`src/rtl/multicycle_control.sv`:
```
// multicycle_control: multi-cycle MIPS control FSM driving datapath muxes/enables, plus a retired-instruction counter.
// Latency: outputs decoded from state; R/I/SW 4, LW 5, BEQ/BNE/J/JAL 3 cycles, plus one per wait cycle.
// Backpressure: mem_ready low holds FETCH, MEM_RD and MEM_WR; mem_ready is ignored in every other state.
module multicycle_control #(
  parameter int ALUOP_WIDTH = 3,
  parameter int CNT_WIDTH   = 32,
  parameter int ENABLE_JAL  = 1
) (
  input  logic                   clk,
  input  logic                   reset,
  input  logic [5:0]             op,
  input  logic                   mem_ready,
  output logic                   pc_write,
  output logic                   pc_write_cond_eq,
  output logic                   pc_write_cond_ne,
  output logic                   i_or_d,
  output logic                   mem_read,
  output logic                   mem_write,
  output logic                   ir_write,
  output logic [1:0]             mem_to_reg,
  output logic [1:0]             reg_dst,
  output logic                   reg_write,
  output logic                   alu_src_a,
  output logic [1:0]             alu_src_b,
  output logic [ALUOP_WIDTH-1:0] alu_op,
  output logic [1:0]             pc_source,
  output logic                   illegal_op,
  output logic [CNT_WIDTH-1:0]   instr_count,
  output logic [3:0]             state_o
);

  typedef enum logic [3:0] {
    S_FETCH    = 4'd0,
    S_DECODE   = 4'd1,
    S_MEM_ADDR = 4'd2,
    S_MEM_RD   = 4'd3,
    S_MEM_WB   = 4'd4,
    S_MEM_WR   = 4'd5,
    S_EXEC_R   = 4'd6,
    S_R_WB     = 4'd7,
    S_EXEC_I   = 4'd8,
    S_I_WB     = 4'd9,
    S_BRANCH   = 4'd10,
    S_JUMP     = 4'd11,
    S_JAL      = 4'd12,
    S_TRAP     = 4'd13
  } stateT;

  localparam logic [5:0] OP_RTYPE = 6'h00;
  localparam logic [5:0] OP_J     = 6'h02;
  localparam logic [5:0] OP_JAL   = 6'h03;
  localparam logic [5:0] OP_BEQ   = 6'h04;
  localparam logic [5:0] OP_BNE   = 6'h05;
  localparam logic [5:0] OP_ADDI  = 6'h08;
  localparam logic [5:0] OP_ANDI  = 6'h0c;
  localparam logic [5:0] OP_ORI   = 6'h0d;
  localparam logic [5:0] OP_LUI   = 6'h0f;
  localparam logic [5:0] OP_LW    = 6'h23;
  localparam logic [5:0] OP_SW    = 6'h2b;

  localparam logic [2:0] ALU_ADD   = 3'b000;
  localparam logic [2:0] ALU_SUB   = 3'b001;
  localparam logic [2:0] ALU_OR    = 3'b010;
  localparam logic [2:0] ALU_AND   = 3'b011;
  localparam logic [2:0] ALU_LUI   = 3'b101;
  localparam logic [2:0] ALU_FUNCT = 3'b111;

  stateT                state;
  stateT                nextState;
  logic [CNT_WIDTH-1:0] instrCnt;
  logic                 retire;

  logic       pcWriteS, condEqS, condNeS, iOrDS, memReadS, memWriteS, irWriteS;
  logic [1:0] memToRegS, regDstS, aluSrcBS, pcSourceS;
  logic       regWriteS, aluSrcAS, illegalS;
  logic [2:0] aluOpS;

  // State register: synchronous active-low reset back to FETCH
  always_ff @(posedge clk) begin
    if (!reset) state <= S_FETCH;
    else        state <= nextState;
  end

  // Next-state: sequencing, opcode dispatch in DECODE, wait states on mem_ready
  always_comb begin
    nextState = S_FETCH;
    case (state)
      S_FETCH:    nextState = mem_ready ? S_DECODE : S_FETCH;
      S_DECODE: begin
        case (op)
          OP_RTYPE:                         nextState = S_EXEC_R;
          OP_ADDI, OP_ORI, OP_ANDI, OP_LUI: nextState = S_EXEC_I;
          OP_LW, OP_SW:                     nextState = S_MEM_ADDR;
          OP_BEQ, OP_BNE:                   nextState = S_BRANCH;
          OP_J:                             nextState = S_JUMP;
          OP_JAL:                           nextState = (ENABLE_JAL != 0) ? S_JAL : S_TRAP;
          default:                          nextState = S_TRAP;
        endcase
      end
      S_MEM_ADDR: nextState = (op == OP_LW) ? S_MEM_RD : S_MEM_WR;
      S_MEM_RD:   nextState = mem_ready ? S_MEM_WB : S_MEM_RD;
      S_MEM_WR:   nextState = mem_ready ? S_FETCH : S_MEM_WR;
      S_EXEC_R:   nextState = S_R_WB;
      S_EXEC_I:   nextState = S_I_WB;
      default:    nextState = S_FETCH;  // write-back, branch, jump, trap and unused codes
    endcase
  end

  // Outputs: Moore decode of state; only the FETCH IR/PC loads look at mem_ready
  always_comb begin
    pcWriteS  = 1'b0;
    condEqS   = 1'b0;
    condNeS   = 1'b0;
    iOrDS     = 1'b0;
    memReadS  = 1'b0;
    memWriteS = 1'b0;
    irWriteS  = 1'b0;
    memToRegS = 2'b00;
    regDstS   = 2'b00;
    regWriteS = 1'b0;
    aluSrcAS  = 1'b0;
    aluSrcBS  = 2'b00;
    aluOpS    = ALU_ADD;
    pcSourceS = 2'b00;
    illegalS  = 1'b0;
    case (state)
      S_FETCH: begin
        memReadS = 1'b1;
        aluSrcBS = 2'b01;
        irWriteS = mem_ready;
        pcWriteS = mem_ready;
      end
      S_DECODE:   aluSrcBS = 2'b11;
      S_MEM_ADDR: begin
        aluSrcAS = 1'b1;
        aluSrcBS = 2'b10;
      end
      S_MEM_RD: begin
        memReadS = 1'b1;
        iOrDS    = 1'b1;
      end
      S_MEM_WB: begin
        memToRegS = 2'b01;
        regWriteS = 1'b1;
      end
      S_MEM_WR: begin
        memWriteS = 1'b1;
        iOrDS     = 1'b1;
      end
      S_EXEC_R: begin
        aluSrcAS = 1'b1;
        aluOpS   = ALU_FUNCT;
      end
      S_R_WB: begin
        regDstS   = 2'b01;
        regWriteS = 1'b1;
      end
      S_EXEC_I: begin
        aluSrcAS = 1'b1;
        aluSrcBS = 2'b10;
        case (op)
          OP_ORI:  aluOpS = ALU_OR;
          OP_ANDI: aluOpS = ALU_AND;
          OP_LUI:  aluOpS = ALU_LUI;
          default: aluOpS = ALU_ADD;
        endcase
      end
      S_I_WB:     regWriteS = 1'b1;
      S_BRANCH: begin
        aluSrcAS  = 1'b1;
        aluOpS    = ALU_SUB;
        pcSourceS = 2'b01;
        condEqS   = (op == OP_BEQ);
        condNeS   = (op == OP_BNE);
      end
      S_JUMP: begin
        pcWriteS  = 1'b1;
        pcSourceS = 2'b10;
      end
      S_JAL: begin
        pcWriteS  = 1'b1;
        pcSourceS = 2'b10;
        regWriteS = 1'b1;
        regDstS   = 2'b10;
        memToRegS = 2'b10;
      end
      S_TRAP:     illegalS = 1'b1;
      default:    aluOpS = ALU_ADD;
    endcase
  end

  // Retire on any entry into FETCH except from FETCH itself or a trapped instruction
  assign retire = (nextState == S_FETCH) && (state != S_FETCH) && (state != S_TRAP);

  // Retired-instruction counter, wraps naturally
  always_ff @(posedge clk) begin
    if (!reset)      instrCnt <= '0;
    else if (retire) instrCnt <= instrCnt + CNT_WIDTH'(1);
  end

  // While reset is held low every strobe is dropped immediately, not at the next edge
  assign pc_write         = reset & pcWriteS;
  assign pc_write_cond_eq = reset & condEqS;
  assign pc_write_cond_ne = reset & condNeS;
  assign i_or_d           = reset & iOrDS;
  assign mem_read         = reset & memReadS;
  assign mem_write        = reset & memWriteS;
  assign ir_write         = reset & irWriteS;
  assign mem_to_reg       = reset ? memToRegS : 2'b00;
  assign reg_dst          = reset ? regDstS : 2'b00;
  assign reg_write        = reset & regWriteS;
  assign alu_src_a        = reset & aluSrcAS;
  assign alu_src_b        = reset ? aluSrcBS : 2'b00;
  assign alu_op           = reset ? ALUOP_WIDTH'(aluOpS) : '0;
  assign pc_source        = reset ? pcSourceS : 2'b00;
  assign illegal_op       = reset & illegalS;
  assign instr_count      = reset ? instrCnt : '0;
  assign state_o          = state;

endmodule

```
`config.mk`:
```
export PLATFORM = ihp-sg13g2
export DESIGN_NAME = multicycle_control
export DESIGN_NICKNAME = d
export VERILOG_FILES = /design/src/rtl/multicycle_control.sv
export SDC_FILE = /design/constraint.sdc
export NUM_CORES = 1
export LEC_CHECK = 0
export CORE_UTILIZATION = 30
export DETAILED_ROUTE_END_ITERATION = 10
export DONT_BUFFER_PORTS = 1
export PLACE_DENSITY = 0.47
export SLEW_MARGIN = 40
export SYNTH_ARGS = -nofsm -noshare
export SYNTH_HDL_FRONTEND = slang
export SYNTH_SLANG_ARGS = --single-unit
```
`constraint.sdc`:
```
create_clock -name clk -period 4.3 [get_ports clk]
set_input_delay 1.075 -clock clk [delete_from_list [all_inputs] [get_ports clk]]
set_output_delay 1.075 -clock clk [all_outputs]
set_load 0.02 [all_outputs]
```
---- After elaboration in Yosys (flattened, before gate mapping) ----
Index checks and enable logic that the tools add are counted.
word-level totals
  input port bits ......................... 9
  word-level logic and storage cells ...... 80
  bits in registers ....................... 36
cells by class
  equality and inequality tests ........... 24
  mux-type cells .......................... 28
  reduce and logical (&&, ||, !) cells .... 15
  bitwise gates (word level) .............. 10
  add/subtract/negate cells ............... 1
operators by type and width
  kind                                                 number
  adder 32 x 1 -> 32 bit, second input constant        1
  two-way mux 32 bit                                   1
  case mux 4 bit (7 select lines)                      1
  equality test 4 bit, second input constant           6
  equality test 6 x 4 -> 1 bit, second input constant  4
  case mux 4 bit (6 select lines)                      1
  case mux 3 bit (3 select lines)                      2
  equality test 4 x 3 -> 1 bit, second input constant  4
  equality test 6 x 2 -> 1 bit, second input constant  2
  equality test 6 x 3 -> 1 bit, second input constant  2
  equality test 6 bit, second input constant           2
  two-way mux 3 bit                                    4
  case mux 2 bit (2 select lines)                      3
  OR reduction 2 bit                                   6
  OR reduction 4 bit                                   3
  AND 1 bit                                            10
  two-way mux 1 bit                                    10
  equality test 4 x 2 -> 1 bit, second input constant  2
  zero test 4 bit                                      2
  two-way mux 2 bit                                    4
  zero test 6 bit                                      1
  case mux 2 bit (3 select lines)                      1
  equality test 4 x 1 -> 1 bit, second input constant  1
  != test 4 bit, second input constant                 1
  other kinds (3)                                      4

---- Longest topological paths before layout ----
Gate-level depths: netlist of the first run.
  depth in word-level cells ............... 7
  depth in mapped cells ................... 11

---- Worst setup path before layout of the first run ----
No wires, ideal clock.
  path type ............................... input -> output
  start ................................... in reset
  end ..................................... out pc_write_cond_eq
  path buffers ............................ 1
  setup slack ............................. 1,192 ps
  cell stages on the path ................. 5
  arrival ................................. 2,033 ps
  data required time ...................... 3,225 ps
  cell sequence ........................... buf_1 > nand2_1 > nor4_1 > and3_1 > nor2b_1
between the ends
  word-level cells in the longest chain between the ends .. 1
ends and longest elaborated chain
  item         line  source
  from (decl)  10    input logic reset,
  AND 1 bit    203   assign pc_write_cond_eq = reset & condEqS;
  to (decl)    14    output logic pc_write_cond_eq,
No other way between the ends.

---- Worst setup path after layout of the first run ----
Same ends and word-level chain as after synthesis.

==> summary.txt, run 1 <==
Final hold violation count = 0
Worst Max-Slew Pin Slew = 0.584 ns
CP Class = input pin to primary output
Most common cell in the synthesized netlist = nor2_1
IO Port Bufs = 0
IO Count = 66
H-Tree Depth = 3
Worst path slowest cell = nor4_1
Die ar. = 26900 sq um
Synth top area share = 0.354
Status = finished, final reports clean
WP data arrival = 2.00 ns
Crit path cell chain = nand2_1 -> nor4_1 -> and3_1 -> nor2b_1
Nets = 422
Hold-fix buffers, CTS = 0
Placeable Area = 16000 sq um
Critical path endpoint category = primary output
RR Endpoint = instrCnt[3]$_SDFFE_PN0P_
Hold WC Path Type = flip-flop to flip-flop
Drt via density = 6.21
Place WS = 1.15 ns
Latest clock arrival within the worst-skew pair = 0.23 ns
Post-synth top flop = dfrbpq_1
Mapped Avg Cell Area = 13.4 sq um
CP startpoint kind = input pin
Mapped Area = 4990 sq um
Seq/Total Area, Yosys = 0.354
Total clock sinks = 36
Die W = 164 um
Final ANT Viol Nets = 0
Worst reg2reg path startpoint = state_o[3]$_SDFF_PN0_
Register bit total from synthesis = 36
Std-Cell Rows = 33
Distinct cell type count after synthesis = 32
GRT Residual Overflow = 0
Min cycle time layout = 3.08 ns
Setup ws final = 1.22 ns
Worst IR Drop VDD = 1.15 mV
Max Cap Viol = 0
Layout cell share with drive strength beyond 1 = 0.0313
Worst Skew = 0.00573 ns
Static Leak = 674 nW
Resize count post-CTS = 0
Flop2flop setup slack = 2.05 ns
WHS = 0.322 ns
Yosys warnings = 1
TritonCTS Buffers = 9
Post-Place Cells = 402
Initial antenna violation count = 0
Worst reg2reg path depth = 11
Number of max-fanout violations in the final report = 0
Worst hold start = instrCnt[23]$_SDFFE_PN0P_
Crit path required time = 3.22 ns
Root Driver = buf_4
Synth top cells by count = 57 x nor2_1, 36 x dfrbpq_1, 28 x and2_1
Synth area leaders = dfrbpq_1 35%, nor2_1 8.3%, mux2_1 7.6%
Post-route insts no fill = 415
Post-synthesis instance total = 371
Crit path max-delay family = simple AND/OR/NAND/NOR gates
First-pass GRT wire length = 17.1 mm
WL/cell = 26.0 um
CTS clk-pin slew, worst paths = 0.04 ns
Slew Viols, Final = 0
Vias post-DR = 2579
Synth area leader = dfrbpq_1
WP depth = 4
Setup TNS = 0 ns
Final setup vio count = 0
Max Freq = 325 MHz
Layout area overhead = 6.26%
Starting Density = 0.311
DRC violations left = 0
Die height = 164 um
Drt total wl = 10.8 mm
Max FO, Critical Path = 27
Taps Inserted = 0
GRT Resource Usage Total = 0.0560
CP Buf/Inv Count = 0
CTS tree = built
Slew margin rel. = 0.767
First-iteration detailed-routing DRC count = 116
Hold path cells = 2
Bufs on Longest Clock Path = 2
Worst path max stage delay = 0.42 ns
Post-CTS setup buffer count = 0
DRT Pass-1 Iters = 4
DP HPWL = 8.69 mm
Hold endpoint = instrCnt[23]$_SDFFE_PN0P_
Crit share post-route = 0.716
Metal4 Wirelength = 49 um
RD Place Congestion = 0.471
Number of inserted diodes = 0
RSZ-0062 raised after global routing = no
WL Metal3 = 5.33 mm
Pwr Density = 139 nW/um^2
Vias in the first global route = 2672
Largest net degree at the start of global routing = 28
Detailed-routing wirelength on Metal2 = 5.38 mm
[metal layers]
layer   GRT usage  share of wire
Metal2      0.127           0.50
Metal3     0.0995           0.49
Metal4   0.000170         0.0045
Metal5          0         0.0011
[registers in the layout, summed over array words and instances, names as in the netlist]
name	count
state_o	4
instrCnt	32
[cell families after synthesis]
group                     after synthesis  share of synthesized area
and+or+nand+nor                       211                      0.386
buffers and inverters                  50                     0.0779
AOI/OAI and AO/OA                      49                     0.0953
DFF                                    36                      0.354
muxes                                  21                     0.0764
xor gates and xnor gates                3                    0.00873
other                                   1                    0.00146
[how the worst max path moves through the flow]
stage                             to  startpoint  slack [ns]
floorplan           pc_write_cond_eq       reset        1.19
finish              pc_write_cond_eq       reset        1.22
detailed placement  pc_write_cond_eq       reset        1.15
global route        pc_write_cond_eq       reset        1.13
global placement    pc_write_cond_eq       reset        1.19
CTS                 pc_write_cond_eq       reset        1.15
[layout make-up]
type | instances | area [sq um]
clock buffers | 9 | 131
clock inverters | 4 | 21.8
fillers | 1115 | 10700
inverters | 22 | 120
multi-input cells | 284 | 2830
flip-flops and latches | 36 | 1760
tie cells | 36 | 261
repair buffers | 24 | 174
[where the power goes]
group          internal, mW  switching (mW)  total, mW
Combinational        0.0305          0.0734      0.104
Sequential            0.459         0.00623      0.465
Clock                0.0795          0.0849      0.165
[worst min-delay path: stages (launching register included)]
cell and delay [ns]:
dfrbpq_1 0.19, o21ai_1 0.04, a21oi_1 0.06
[layout by cell type (no fill, tap or decap), drive strengths merged, types with 19 or more instances in the layout]
| cell type | count |
|---|---|
| tiehi | 36 |
| a21oi | 21 |
| and2 | 28 |
| o21ai | 19 |
| nor2 | 59 |
| nand2 | 19 |
| dfrbpq | 36 |
| nand4 | 20 |
| inv | 26 |
| nor3 | 22 |
| buf | 33 |
| mux2 | 21 |
[per-stage QoR]
step | power [mW] | cell area, sq um | util
final | 0.734 | 5300 | 0.330
after global routing | 0.771 | 5300 | 0.330
after CTS | 0.742 | 5300 | 0.330
after detailed placement | 0.575 | 5150 | 0.321
after global placement | 0.576 | 5150 | 0.321
after floorplan | 0.558 | 5240 | -
(Power assumes the default switching activity.)
==> run 2, diff against run 1 <==
Clock period 4.3 ns to 3.1 ns, I/O delays scaled along.
==> run 2 against run 1 <==
  * Global-route usage is 0.23 points higher
  * Design area stayed put
  * Worst setup slack worse by 0.44 ns
==> summary.txt, run 2 (synthesis gave the netlist of run 1 again) <==
Total power = 1.02 mW
Number of inserted diodes = 0
Flop pwr share = 0.630
Vias post-DR = 2592
Largest net degree at the start of global routing = 28
Post-route insts no fill = 415
Starting Density = 0.311
Bufs on Longest Clock Path = 2
Vias in the first global route = 2707
Place WS = 0.545 ns
Root Driver = buf_4
Power share of the combinational group = 0.144
P_sw = 0.229 mW
Slew margin rel. = 0.772
Layout cell share with drive strength beyond 1 = 0.0313
Worst path slowest cell = a221oi_1
DRT Pass-1 Iters = 4
Nets = 422
Setup ws final = 0.786 ns
Static Leak = 676 nW
Final ANT Viol Nets = 0
Worst Skew = 0.00670 ns
Placed Area = 5150 sq um
First-pass GRT wire length = 17.7 mm
Max Freq = 432 MHz
Critical path endpoint category = flip-flop
DP HPWL = 8.79 mm
Worst path max stage delay = 0.37 ns
Std-Cell Rows = 33
Die height = 164 um
Worst hold start = instrCnt[26]$_SDFFE_PN0P_
WL/cell = 27.0 um
RD Place Congestion = 0.469
Die W = 164 um
CTS clk-pin slew, worst paths = 0.04 ns
Hold-fix buffers, CTS = 0
Setup TNS = 0 ns
Hold WC Path Type = flip-flop to flip-flop
Max reg flops = 32
Worst reg2reg path depth = 11
Final setup vio count = 0
GRT Resource Usage Total = 0.0583
Slew Viols, Final = 0
Placeable Area = 16000 sq um
Worst IR Drop VDD = 2.44 mV
Sw frac = 0.225
Layout area overhead = 6.26%
Int Pwr = 0.789 mW
IO Port Bufs = 0
Power share of the clock group = 0.226
Initial antenna violation count = 0
Die ar. = 26900 sq um
WHS = 0.325 ns
Drt total wl = 11.2 mm
Most frequent cells in the layout = 57 x nor2_1, 36 x dfrbpq_1, 36 x tiehi, 28 x and2_1, 26 x inv_1
CP Class = input pin to flip-flop
Crit path cell chain = nand2b_1 -> mux2_1 -> nand4_1 -> a221oi_1 -> nand4_1 -> buf_1 -> buf_1 -> or3_1 -> a21oi_1
Hold path cells = 2
Min cycle time layout = 2.31 ns
Post-Place Cells = 402
TritonCTS Buffers = 9
Status = finished, final reports clean
RSZ-0062 raised after global routing = no
Total clock sinks = 36
Taps Inserted = 0
Crit path required time = 3.20 ns
Resize count post-CTS = 0
DRC violations left = 0
H-Tree Depth = 3
Crit share post-route = 0.746
Latest clock arrival within the worst-skew pair = 0.23 ns
CTS tree = built
First-iteration detailed-routing DRC count = 161
Final hold violation count = 0
Most common cell after layout, fill and taps aside = nor2_1
CP startpoint kind = input pin
Pwr Density = 192 nW/um^2
Post-layout util = 0.330
Largest reg by FF count = instrCnt
Fin area = 5300 sq um
Drt via density = 6.25
GRT Residual Overflow = 0
Max FO, Critical Path = 9
Number of max-fanout violations in the final report = 0
WP data arrival = 2.41 ns
Worst Max-Slew Pin Slew = 0.573 ns
IO Count = 66
Worst reg2reg path startpoint = state_o[3]$_SDFF_PN0_
Setup crit start = op[5]
Post-CTS setup buffer count = 0
Max Cap Viol = 0
[run 2: cell counts in the layout (fill, tap and decap cells not counted)]
Identical to the previous run, type by type.
[run 2: per-layer routing]
metal   routed length [um]  share of wire  vias up  GRT usage
Metal3                5390           0.48       30     0.0996
Metal2                5710           0.51     1206      0.137
Metal1                   -              -     1356          -
Metal5                   0              0        -          0
Metal4                 118          0.011        0          0
[run 2: path summary, 6_finish.rpt]
kind         slack, ns                   endpoint
max               0.79  instrCnt[22]$_SDFFE_PN0P_
min               0.32  instrCnt[26]$_SDFFE_PN0P_
max reg2reg       1.01  instrCnt[22]$_SDFFE_PN0P_
min reg2reg       0.32  instrCnt[26]$_SDFFE_PN0P_
[run 2: area by class of cell]
type / instances / area [sq um]
Sequential cell: 36 / 1760
Tie cell: 36 / 261
Fill cell: 1104 / 10700
Inverter: 22 / 120
Multi-Input combinational cell: 284 / 2830
Clock buffer: 9 / 131
Clock inverter: 4 / 21.8
Timing Repair Buffer: 24 / 174
[run 2: critical path, delay by kind of cell]
family,cells,cell delay (ns)
multiplexers,1,0.14
buffers and inverters,2,0.32
AO/OA/AOI/OAI,2,0.45
AND/OR/NAND/NOR,4,0.73
[run 2: power groups by stage]
stage | logic (mW) | registers [mW] | clock network, mW
4_1_cts | 0.147 | 0.642 | 0.242
5_1_grt | 0.168 | 0.642 | 0.263
3_3_place_gp | 0.148 | 0.650 | 0
6_report | 0.146 | 0.642 | 0.230
3_5_place_dp | 0.146 | 0.650 | 0
2_1_floorplan | 0.123 | 0.650 | 0
